===== src/rtl/instmem_responder_pkg.sv =====
// Shared sizes, FSM encoding and request bundle for instmem_responder.
// Block geometry is fixed here; the top only picks latency and depth.
package instmem_responder_pkg;

  localparam int WORD_SIZE  = 8;
  localparam int BLOCK_SIZE = 128;
  localparam int BEATS      = BLOCK_SIZE / WORD_SIZE;
  localparam int BEAT_W     = $clog2(BEATS);

  typedef enum logic [1:0] {
    S_IDLE = 2'd0,
    S_WAIT = 2'd1,
    S_FILL = 2'd2,
    S_RESP = 2'd3
  } state_t;

  typedef struct packed {
    logic                  write;
    logic [WORD_SIZE-1:0]  base;
    logic [BLOCK_SIZE-1:0] wdata;
  } req_t;

  function automatic logic [WORD_SIZE-1:0] align(
    input logic [WORD_SIZE-1:0] a
  );
    return a & ~WORD_SIZE'(BEATS - 1);
  endfunction

endpackage


===== src/rtl/instmem_responder_mem_byte_array.sv =====
// Byte storage: one port, synchronous write, combinational read.
// Powers up with byte n = n[7:0]; has no reset.
module mem_byte_array #(
  parameter int DEPTH = 256,
  parameter int WIDTH = 8,
  parameter int AW    = $clog2(DEPTH)
) (
  input  logic             clk,
  input  logic             we,
  input  logic [AW-1:0]    addr,
  input  logic [WIDTH-1:0] wdata,
  output logic [WIDTH-1:0] rdata
);

  // Cells hold the difference from the power-up pattern, so a
  // zero initial image reads back as byte n = n.
  logic [WIDTH-1:0] delta [DEPTH] = '{default: '0};

  always_ff @(posedge clk) begin
    if (we) begin
      delta[addr] <= wdata ^ WIDTH'(addr);
    end
  end

  assign rdata = delta[addr] ^ WIDTH'(addr);

endmodule


===== src/rtl/instmem_responder.sv =====
// Block-level instruction memory responder with fixed access latency.
// Define INSTMEM_WRITE_EN to compile in the block write path.
module instmem_responder
  import instmem_responder_pkg::*;
#(
  parameter int LATENCY = 4,
  parameter int DEPTH   = 256
) (
  input  logic                  clk,
  input  logic                  rst,
  input  logic                  req_valid,
  output logic                  req_ready,
  input  logic                  req_write,
  input  logic [WORD_SIZE-1:0]  addr,
  input  logic [BLOCK_SIZE-1:0] wdata,
  output logic                  resp_valid,
  input  logic                  resp_ready,
  output logic [BLOCK_SIZE-1:0] rdata
);

  localparam int AW = $clog2(DEPTH);
  localparam int LW = (LATENCY > 1) ? $clog2(LATENCY) : 1;

  state_t               state;
  req_t                 cur;
  logic [LW-1:0]        wait_cnt;
  logic [BEAT_W-1:0]    beat;
  logic [AW-1:0]        maddr;
  logic                 we;
  logic [WORD_SIZE-1:0] mem_wdata;
  logic [WORD_SIZE-1:0] mem_rdata;

`ifndef INSTMEM_WRITE_EN
  logic unused_wr;
  assign unused_wr = ^{req_write, wdata};
`endif

  assign req_ready = (state == S_IDLE);
  assign maddr     = AW'(cur.base) + AW'(beat);
  assign mem_wdata = cur.wdata[WORD_SIZE*int'(beat) +: WORD_SIZE];
  // A reset edge must not commit the beat it lands on.
  assign we        = cur.write && (state == S_FILL) && !rst;

  mem_byte_array #(
    .DEPTH (DEPTH),
    .WIDTH (WORD_SIZE)
  ) u_mem (
    .clk   (clk),
    .we    (we),
    .addr  (maddr),
    .wdata (mem_wdata),
    .rdata (mem_rdata)
  );

  always_ff @(posedge clk) begin
    if (rst) begin
      state      <= S_IDLE;
      cur        <= '0;
      wait_cnt   <= '0;
      beat       <= '0;
      resp_valid <= 1'b0;
      rdata      <= '0;
    end else begin
      unique case (state)
        S_IDLE: begin
          if (req_valid) begin
            cur.base <= align(addr);
`ifdef INSTMEM_WRITE_EN
            cur.write <= req_write;
            cur.wdata <= wdata;
`else
            cur.write <= 1'b0;
            cur.wdata <= '0;
`endif
            wait_cnt <= '0;
            beat     <= '0;
            state    <= (LATENCY == 0) ? S_FILL : S_WAIT;
          end
        end
        S_WAIT: begin
          if (wait_cnt == LW'(LATENCY - 1)) begin
            state <= S_FILL;
          end else begin
            wait_cnt <= wait_cnt + LW'(1);
          end
        end
        S_FILL: begin
          rdata[WORD_SIZE*int'(beat) +: WORD_SIZE] <=
            cur.write ? mem_wdata : mem_rdata;
          beat <= beat + BEAT_W'(1);
          if (beat == BEAT_W'(BEATS - 1)) begin
            state      <= S_RESP;
            resp_valid <= 1'b1;
          end
        end
        S_RESP: begin
          if (resp_ready) begin
            state      <= S_IDLE;
            resp_valid <= 1'b0;
          end
        end
        default: state <= S_IDLE;
      endcase
    end
  end

endmodule


===== config.mk =====
export PLATFORM = ihp-sg13g2
export DESIGN_NAME = instmem_responder
export DESIGN_NICKNAME = d
export VERILOG_FILES = /design/src/rtl/instmem_responder_pkg.sv /design/src/rtl/instmem_responder_mem_byte_array.sv /design/src/rtl/instmem_responder.sv
export SDC_FILE = /design/constraint.sdc
export NUM_CORES = 1
export LEC_CHECK = 0
export BUFFER_PORTS_ARGS = -buffer_cell sg13g2_buf_2
export CAP_MARGIN = 15
export CORE_MARGIN = 20
export CORE_UTILIZATION = 48
export DETAILED_ROUTE_END_ITERATION = 7
export PLACE_DENSITY = 0.95
export SLEW_MARGIN = 20
export SYNTH_ARGS = -nofsm -noshare
export SYNTH_HDL_FRONTEND = slang
export SYNTH_SLANG_ARGS = --single-unit
export TNS_END_PERCENT = 5

===== constraint.sdc =====
create_clock -name clk -period 2.85 [get_ports clk]
set_input_delay 0.4275 -clock clk [delete_from_list [all_inputs] [get_ports clk]]
set_output_delay 0.4275 -clock clk [all_outputs]
set_load 0.02 [all_outputs]

# Word level (Yosys, flattened, before mapping)
# Cells that the tools add are included.
# word_totals
regBits,141
latchBits,0
mem_bits_rw,0
romBits,0
in_bits,141
out_inout_bits,130
elab_cells,46
memories,0
# classes
addsub,4
mul,0
n_div,0
magnitude_cmp,0
eq_ne,10
n_shift,2
n_mux,14
n_bitwise,1
n_reduce_logical,9
# op_table
op,n
$bwmux W128,1
$shift A8 B33 Y128 const A,1
$shiftx A8 B33 Y128,1
$neg A7 Y33,1
$mux W2,6
$add A8 B4 Y8,1
$ne A2 B2 Y1 const B,4
$pmux W2 S4,1
$pmux W4 S2,1
$xor A8 B8 Y8 const A,1
$eq A2 B2 Y1 const B,3
$reduce_and A3 Y1,2
$reduce_bool A2 Y1,3
$add A4 B1 Y4 const B,1
$eq A4 B4 Y1 const B,1
$mux W4,1
$pmux W2 S2,1
$reduce_and A2 Y1,2
$reduce_and A4 Y1,1
$add A2 B1 Y2 const B,1
$eq A2 B1 Y1 const B,1
$logic_not A2 Y1,1
$mux W1,2
$ne A2 B1 Y1 const B,1
$pmux W1 S2,1

# Longest topological paths before layout
# Gate-level depths: netlist of the first run.
# logic_depth
ltp_word,4
mapped_depth,6
ltp_nobuf,4

# Modules after synthesis
# Synthesis of the first run repeated with hierarchy kept, for this count alone.
# hier_totals
cells_unflattened,9285
hier_area_um2,189651.5
# modules_own_cells
mod,instances,cells_per_inst,area_each_um2
mem_byte_array,1,8733,177700.1
instmem_responder,1,552,11951.4

# Least setup slack after synthesis of the first run
# Ideal clock, no wire load.
# synth_path
kind,input to register
startpoint,input rst
endpoint,register rdata[53]
setup_ns,0.125
t_arrival_ns,0.995
t_required_ns,2.725
setup_slack_ns,1.731
cell_stages,5
cell_sequence,buf_1 -> buf_1 -> buf_1 -> nand3b_1 -> o21ai_1
# synth_lines
item,line_no,source
from (decl),instmem_responder.sv:10,"input logic rst,"
"to (signal, indexed assignment)",instmem_responder.sv:88,rdata[WORD_SIZE*int'(beat) +: WORD_SIZE] <=
to (decl),instmem_responder.sv:18,output logic [BLOCK_SIZE-1:0] rdata

# Worst setup path after layout of the first run
# layout_path
startpoint,register state[0]
endpoint,output req_ready
# layout_via
elab_chain_len,1
# layout_lines
item,line_no,source
from (decl),instmem_responder.sv:24,state_t state;
from (signal assigned),instmem_responder.sv:77,state <= (LATENCY == 0) ? S_FILL : S_WAIT;
$logic_not A2 Y1,instmem_responder.sv:38,assign req_ready = (state == S_IDLE);
to (decl),instmem_responder.sv:12,"output logic req_ready,"
# No other way between the ends.

==> results of run 1 <==
## metrics by stage
| stage | hold slack, ns | cells | area (um^2) |
|---|---|---|---|
| finish | 0.2694 | 642 | 9879 |
| global route | 0.2514 | 642 | 9879 |
| CTS | 0.2527 | 642 | 9879 |
| detailed placement | 0.2836 | 621 | 9466 |
| global placement | 0.2812 | 621 | 9466 |
| floorplan | 0.2896 | 568 | 8943 |
## critical path: cells and delay by family, from the launching register on
family | cells | cell delay [ns]
buffers and inverters | 2 | 0.28
flip-flops | 1 | 0.26
AND/OR/NAND/NOR | 1 | 0.10
## metal layers
layer	GRT usage, %	part of all wire [%]	up-vias
Metal3	11.63	42	53
Metal5	0	0	-
Metal2	20.51	56	1404
Metal4	0	2.1	0
Metal1	-	-	1750
## area by class of cell
class	count	area, um^2
Multi-Input combinational cell	257	2816
Inverter	12	65.32
Fill cell	800	6227
Sequential cell	92	4507
Timing Repair Buffer	136	1178
Tie cell	124	899.9
Clock inverter	4	21.77
Clock buffer	17	391.9
## cells by family after synthesis
logic type      Yosys count  share of synthesized area [%]
simple gates            157                          17.65
other cells               2                         0.1801
buf+inv                  95                          8.940
compound gates           50                          5.785
flops                    92                          55.93
mux                      50                          11.51
## cell usage after synthesis (3+ instances only)
cell type,n
nand2_1,20
dfrbpq_1,92
a22oi_1,5
inv_1,12
nor3_2,3
nor3_1,5
buf_2,3
buf_1,76
nor2b_1,51
nor2_1,25
mux2_1,49
and2_1,8
a21oi_1,34
o21ai_1,10
nand2b_1,21
nand3_1,11
## report_power, final
group	internal [uW]	total [uW]	switching, uW
Sequential	1750	1760	7.59
Clock	427	748	320
Combinational	16.9	88.0	71.0
## layout by cell type (no fill, tap or decap)
cell      count
a21o_1        1
a21oi_1      34
a22oi_1       5
and2_1        8
and3_1        1
and4_1        1
buf_1        31
buf_2       105
buf_4         1
buf_8        16
dfrbpq_1     92
inv_1        16
mux2_1       49
mux4_1        1
nand2_1      20
nand2_2       2
nand2b_1     21
nand2b_2      1
nand3_1      11
nand3b_1      1
nand4_1       2
nor2_1       25
nor2_2        2
nor2b_1      51
nor2b_2       1
nor3_1        5
nor3_2        3
nor4_2        2
o21ai_1      10
tiehi        92
tielo        32
## worst max path at each step
stage | startpoint | end | slack (ns) | cells past startpoint
after global placement | rst | rdata[58] | 1.33 | 7
after CTS | state[0] | req_ready | 1.43 | 3
after detailed placement | rst | rdata[61] | 1.27 | 7
after global routing | beat[2] | rdata[55] | 1.36 | 5
after floorplan | rst | rdata[53] | 1.73 | 5
final | state[0] | req_ready | 1.44 | 3
## state kept, by name, indices dropped and copies added (netlist names)
signal,count
state,2
wait_cnt,2
cur,4
rdata,79
beat,4
resp_valid,1
==> results.sh, run 1 <==
export IMPL_grt_pass1_vias=3385
export IMPL_p_leak_uw=0.4478
export IMPL_holdPathEnd="cur[133]"
export IMPL_synth_seq_cells=92
export IMPL_crit_type="reg2out"
export IMPL_num_antenna_cells=0
export IMPL_cts_root_buf="buf_4"
export IMPL_ys_seq_area_share_pct=55.93
export IMPL_layout_drive_gt1_share_pct=20.72
export IMPL_ctsHoldBuffers=0
export IMPL_synth_top_area_share_pct=55.93
export IMPL_die_w_um=169.6
export IMPL_cts_resized=0
export IMPL_wl_metal3_um=6879
export IMPL_maxSlewViolCount=0
export IMPL_r2r_slack_ns=1.48
export IMPL_ant_nets=0
export IMPL_drv_cap=0
export IMPL_clockBufferDepth=2
export IMPL_r2r_cells=5
export IMPL_cts_tree="built"
export IMPL_r2r_end="rdata[55]"
export IMPL_rows=33
export IMPL_ir_drop_mv=2.347
export IMPL_max_slew_margin_pct=84.34
export IMPL_dr_wl_metal4_um=338
export IMPL_areaGrowthSynthToFinish_pct=22.61
export IMPL_synth_ff_type="dfrbpq_1"
export IMPL_cp_end_kind="output port"
export IMPL_setup_violations_final=0
export IMPL_finalWeightedCongestion=0.5786
export IMPL_via_per_inst=4.995
export IMPL_syn_inst=446
export IMPL_numPortBuffers=105
export IMPL_worst_path_max_fanout=8
export IMPL_cts_buffers=17
export IMPL_synth_cell_types=31
export IMPL_core_area_mm2=0.01611
export IMPL_drt_total_wl_um=16320
export IMPL_synth_warnings=1
export IMPL_syn_area_mm2=0.008058
export IMPL_hpwl_um=13120
export IMPL_r2r_start="beat[2]"
export IMPL_vias=3207
export IMPL_grt_ovfl_total=0
export IMPL_setup_tns_ns=0
export IMPL_crit_path_start_kind="flip-flop"
export IMPL_layout_nets=781
export IMPL_setup_slack_ns=1.438
export IMPL_period_share_pct=49.53
export IMPL_cts_sinks=92
export IMPL_cp_data_arrival_time_ns=0.98
export IMPL_drt_pass1_iter_count=4
export IMPL_cp_data_required_time_ns=2.42
export IMPL_final_hold_viol_count=0
export IMPL_failed_checks="max-fanout violations"
export IMPL_rsz0062_at_grt="false"
export IMPL_num_io_pins=271
export IMPL_cts_max_level=4
export IMPL_hold_depth=3
export IMPL_critPathSlowestCell="dfrbpq_1"
export IMPL_die_area_mm2=0.02875
export IMPL_wl_metal2_um=9104
export IMPL_path_clk_slew_ns=0.03
export IMPL_powerDensity_mw_per_mm2=262.9
export IMPL_fmax_mhz=708.4
export IMPL_syn_avg_cell_area_um2=18.07
export IMPL_synth_top_area_cell="dfrbpq_1"
export IMPL_utilization_pct=61.34
export IMPL_fin_crit_ns=1.412
export IMPL_grt_pass1_wl_um=24620
export IMPL_postCtsSetupRepairBufs=0
export IMPL_crit_chain="buf_1 > nor2_1 > buf_2"
export IMPL_die_h_um=169.6
export IMPL_synthTopCellsByArea="dfrbpq_1 56%, mux2_1 11%, buf_1 6.8%"
export IMPL_post_place_ws_ns=1.268
export IMPL_slowest_delay_ns=0.26
export IMPL_status="finished with violations"
export IMPL_fin_skew_ns=0.002606
export IMPL_initial_utilization_pct=50.03
export IMPL_worst_slew_pin_slew_ns=0.3927
export IMPL_fanout_violations=1
export IMPL_grtUsageTotal_pct=7.765
export IMPL_tapCellCount=0
export IMPL_drc=0
export IMPL_hold_start="addr[5]"
export IMPL_drtIter0Drc=125
export IMPL_grt_max_degree=17
export IMPL_wl_per_cell_um=25.42
export IMPL_worstHoldPathType="in2reg"
export IMPL_clk_latency_ns=0.33
export IMPL_antenna_found_initial=0
export IMPL_total_power_uw=2597
Power figures use the tool's default switching activity.
==> run 2, diff against run 1 <==
--- a/config.mk
+++ b/config.mk
@@ -8,9 +8,9 @@
 export BUFFER_PORTS_ARGS = -buffer_cell sg13g2_buf_2
 export CAP_MARGIN = 15
 export CORE_MARGIN = 20
-export CORE_UTILIZATION = 48
+export CORE_UTILIZATION = 40
 export DETAILED_ROUTE_END_ITERATION = 7
-export PLACE_DENSITY = 0.95
+export PLACE_DENSITY = 0.87
 export SLEW_MARGIN = 20
 export SYNTH_ARGS = -nofsm -noshare
 export SYNTH_HDL_FRONTEND = slang
==> constraint.sdc (replaced) <==
create_clock -name clk -period 1.15 [get_ports clk]
set_input_delay 0.1725 -clock clk [delete_from_list [all_inputs] [get_ports clk]]
set_output_delay 0.1725 -clock clk [all_outputs]
set_load 0.02 [all_outputs]
==> results.sh, run 2 (synthesized netlist as in run 1, its figures left out) <==
export IMPL_fanout_violations=1
export IMPL_failed_checks="max-fanout violations"
export IMPL_die_area_mm2=0.03310
export IMPL_via_per_inst=5.001
export IMPL_die_w_um=181.9
export IMPL_vias=3366
export IMPL_setup_violations_final=0
export IMPL_cts_tree="built"
export IMPL_final_cell_mix="122 x buf_2, 92 x tiehi, 91 x dfrbpq_1"
export IMPL_crit_path_start_kind="flip-flop"
export IMPL_fin_crit_ns=1.143
export IMPL_drtIter0Drc=149
export IMPL_worstHoldPathType="in2reg"
export IMPL_period_share_pct=99.39
export IMPL_ctsHoldBuffers=0
export IMPL_cts_max_level=4
export IMPL_finalWeightedCongestion=0.5462
export IMPL_reg_top3="rdata (79), beat (4), cur (4)"
export IMPL_num_io_pins=271
export IMPL_top_register="rdata"
export IMPL_hold_worst_slack_ns=0.05872
export IMPL_grt_max_degree=17
export IMPL_clockBufferDepth=2
export IMPL_tapCellCount=0
export IMPL_grt_pass1_wl_um=25730
export IMPL_grt_pass1_vias=3650
export IMPL_grt_ovfl_total=0
export IMPL_cts_root_buf="buf_8"
export IMPL_final_hold_viol_count=0
export IMPL_fin_skew_ns=0.01540
export IMPL_ir_drop_mv=13.33
export IMPL_crit_type="reg2out"
export IMPL_slowest_delay_ns=0.21
export IMPL_drc=0
export IMPL_status="finished with violations"
export IMPL_largest_reg_flops=79
export IMPL_p_leak_uw=0.6101
export IMPL_timing_critical_path_mode_cell="buf_2"
export IMPL_hpwl_um=13410
export IMPL_cp_data_arrival_time_ns=0.97
export IMPL_top_layer="Metal4"
export IMPL_cp_data_required_time_ns=0.98
export IMPL_dr_wl_metal4_um=226
export IMPL_ant_nets=0
export IMPL_path_clk_slew_ns=0.03
export IMPL_rsz0062_at_grt="true"
export IMPL_maxSlewViolCount=0
export IMPL_layout_drive_gt1_share_pct=23.03
export IMPL_layout_nets=812
export IMPL_fill_cells=1049
export IMPL_rows=36
export IMPL_layout_commonest_cell="buf_2"
export IMPL_critPathSlowestCell="dfrbpq_1"
export IMPL_wl_metal2_um=9480
export IMPL_numPortBuffers=105
export IMPL_drt_total_wl_um=16990
export IMPL_wl_metal3_um=7281
export IMPL_utilization_pct=54.66
export IMPL_multiInputGateArea_mm2=0.002816
export IMPL_initial_utilization_pct=41.82
export IMPL_powerDensity_mw_per_mm2=727.0
export IMPL_seq_area_mm2=0.004509
export IMPL_antenna_found_initial=0
export IMPL_wl_per_cell_um=25.24
export IMPL_die_h_um=181.9
export IMPL_worst_path_max_fanout=7
export IMPL_worst_slew_pin_slew_ns=0.2586
export IMPL_cp_end_kind="output port"
export IMPL_grtUsageTotal_pct=6.958
export IMPL_drt_pass1_iter_count=4
export IMPL_areaGrowthSynthToFinish_pct=30.71
export IMPL_max_slew_margin_pct=89.69
export IMPL_core_area_mm2=0.01927
export IMPL_num_antenna_cells=0
export IMPL_cts_buffers=17
export IMPL_crit_chain="buf_2 > buf_2 > nor2_1 > buf_2"
export IMPL_cts_sinks=92
export IMPL_drv_cap=0
export IMPL_fmax_mhz=874.9
export IMPL_clk_latency_ns=0.30
==> run 2: power by group <==
part / internal (uW) / switching (uW)
registers: 4350 / 19.7
clock network: 2090 / 961
logic: 50.8 / 180
total: 6500 / 1160
==> run 2: final cells by class <==
class | instances | area share [%]
Sequential cell | 92 | 42.81
Multi-Input combinational cell | 257 | 26.74
Timing Repair Buffer | 167 | 13.97
Tie cell | 124 | 8.544
Clock buffer | 17 | 7.115
Inverter | 12 | 0.6202
Clock inverter | 4 | 0.2067
==> run 2: stage by stage <==
| step | instances | setup slack (ns) | total power (uW) | TNS [ns] | instance area, um^2 |
|---|---|---|---|---|---|
| 6_report | 673 | 0.006990 | 7657 | 0 | 10530 |
| 3_5_place_dp | 649 | -0.01391 | 4627 | -0.02514 | 9687 |
| 5_1_grt | 673 | -0.06802 | 7859 | -0.5209 | 10530 |
| 4_1_cts | 672 | 0.01429 | 7695 | 0 | 10480 |
| 2_1_floorplan | 568 | 0.1451 | 4586 | 0 | 8943 |
| 3_3_place_gp | 647 | 0.04624 | 4619 | 0 | 9673 |
==> run 2: critical path, delay by kind of cell, from the launching register on <==
kind                   cells  cell delay [ns]
buffers and inverters      3             0.38
DFF                        1             0.21
and+or+nand+nor            1             0.09
==> run 2: path summary, 6_finish.rpt <==
check	startpoint	end	slack [ns]	cells after the start
max	state[0]	req_ready	0.007	4
min	addr[4]	cur[132]	0.06	3
max reg2reg	beat[0]	rdata[111]	0.04	7
min reg2reg	rdata[8]	rdata[8]	0.29	2
==> run 2: routing by layer <==
metal / GRT usage [%] / up-vias
Metal5: 0 / -
Metal4: 0.06758 / 0
Metal3: 10.77 / 39
Metal2: 17.81 / 1515
Metal1: - / 1812
==> run 2: repair_timing <==
| action | 4_1_cts | 5_1_grt |
|---|---|---|
| gates cloned | 0 | 0 |
| gates resized for setup | 4 | 10 |
| setup buffers | 2 | 1 |
| setup endpoints to repair | 6 | 42 |
| hold endpoints to repair | 0 | 0 |
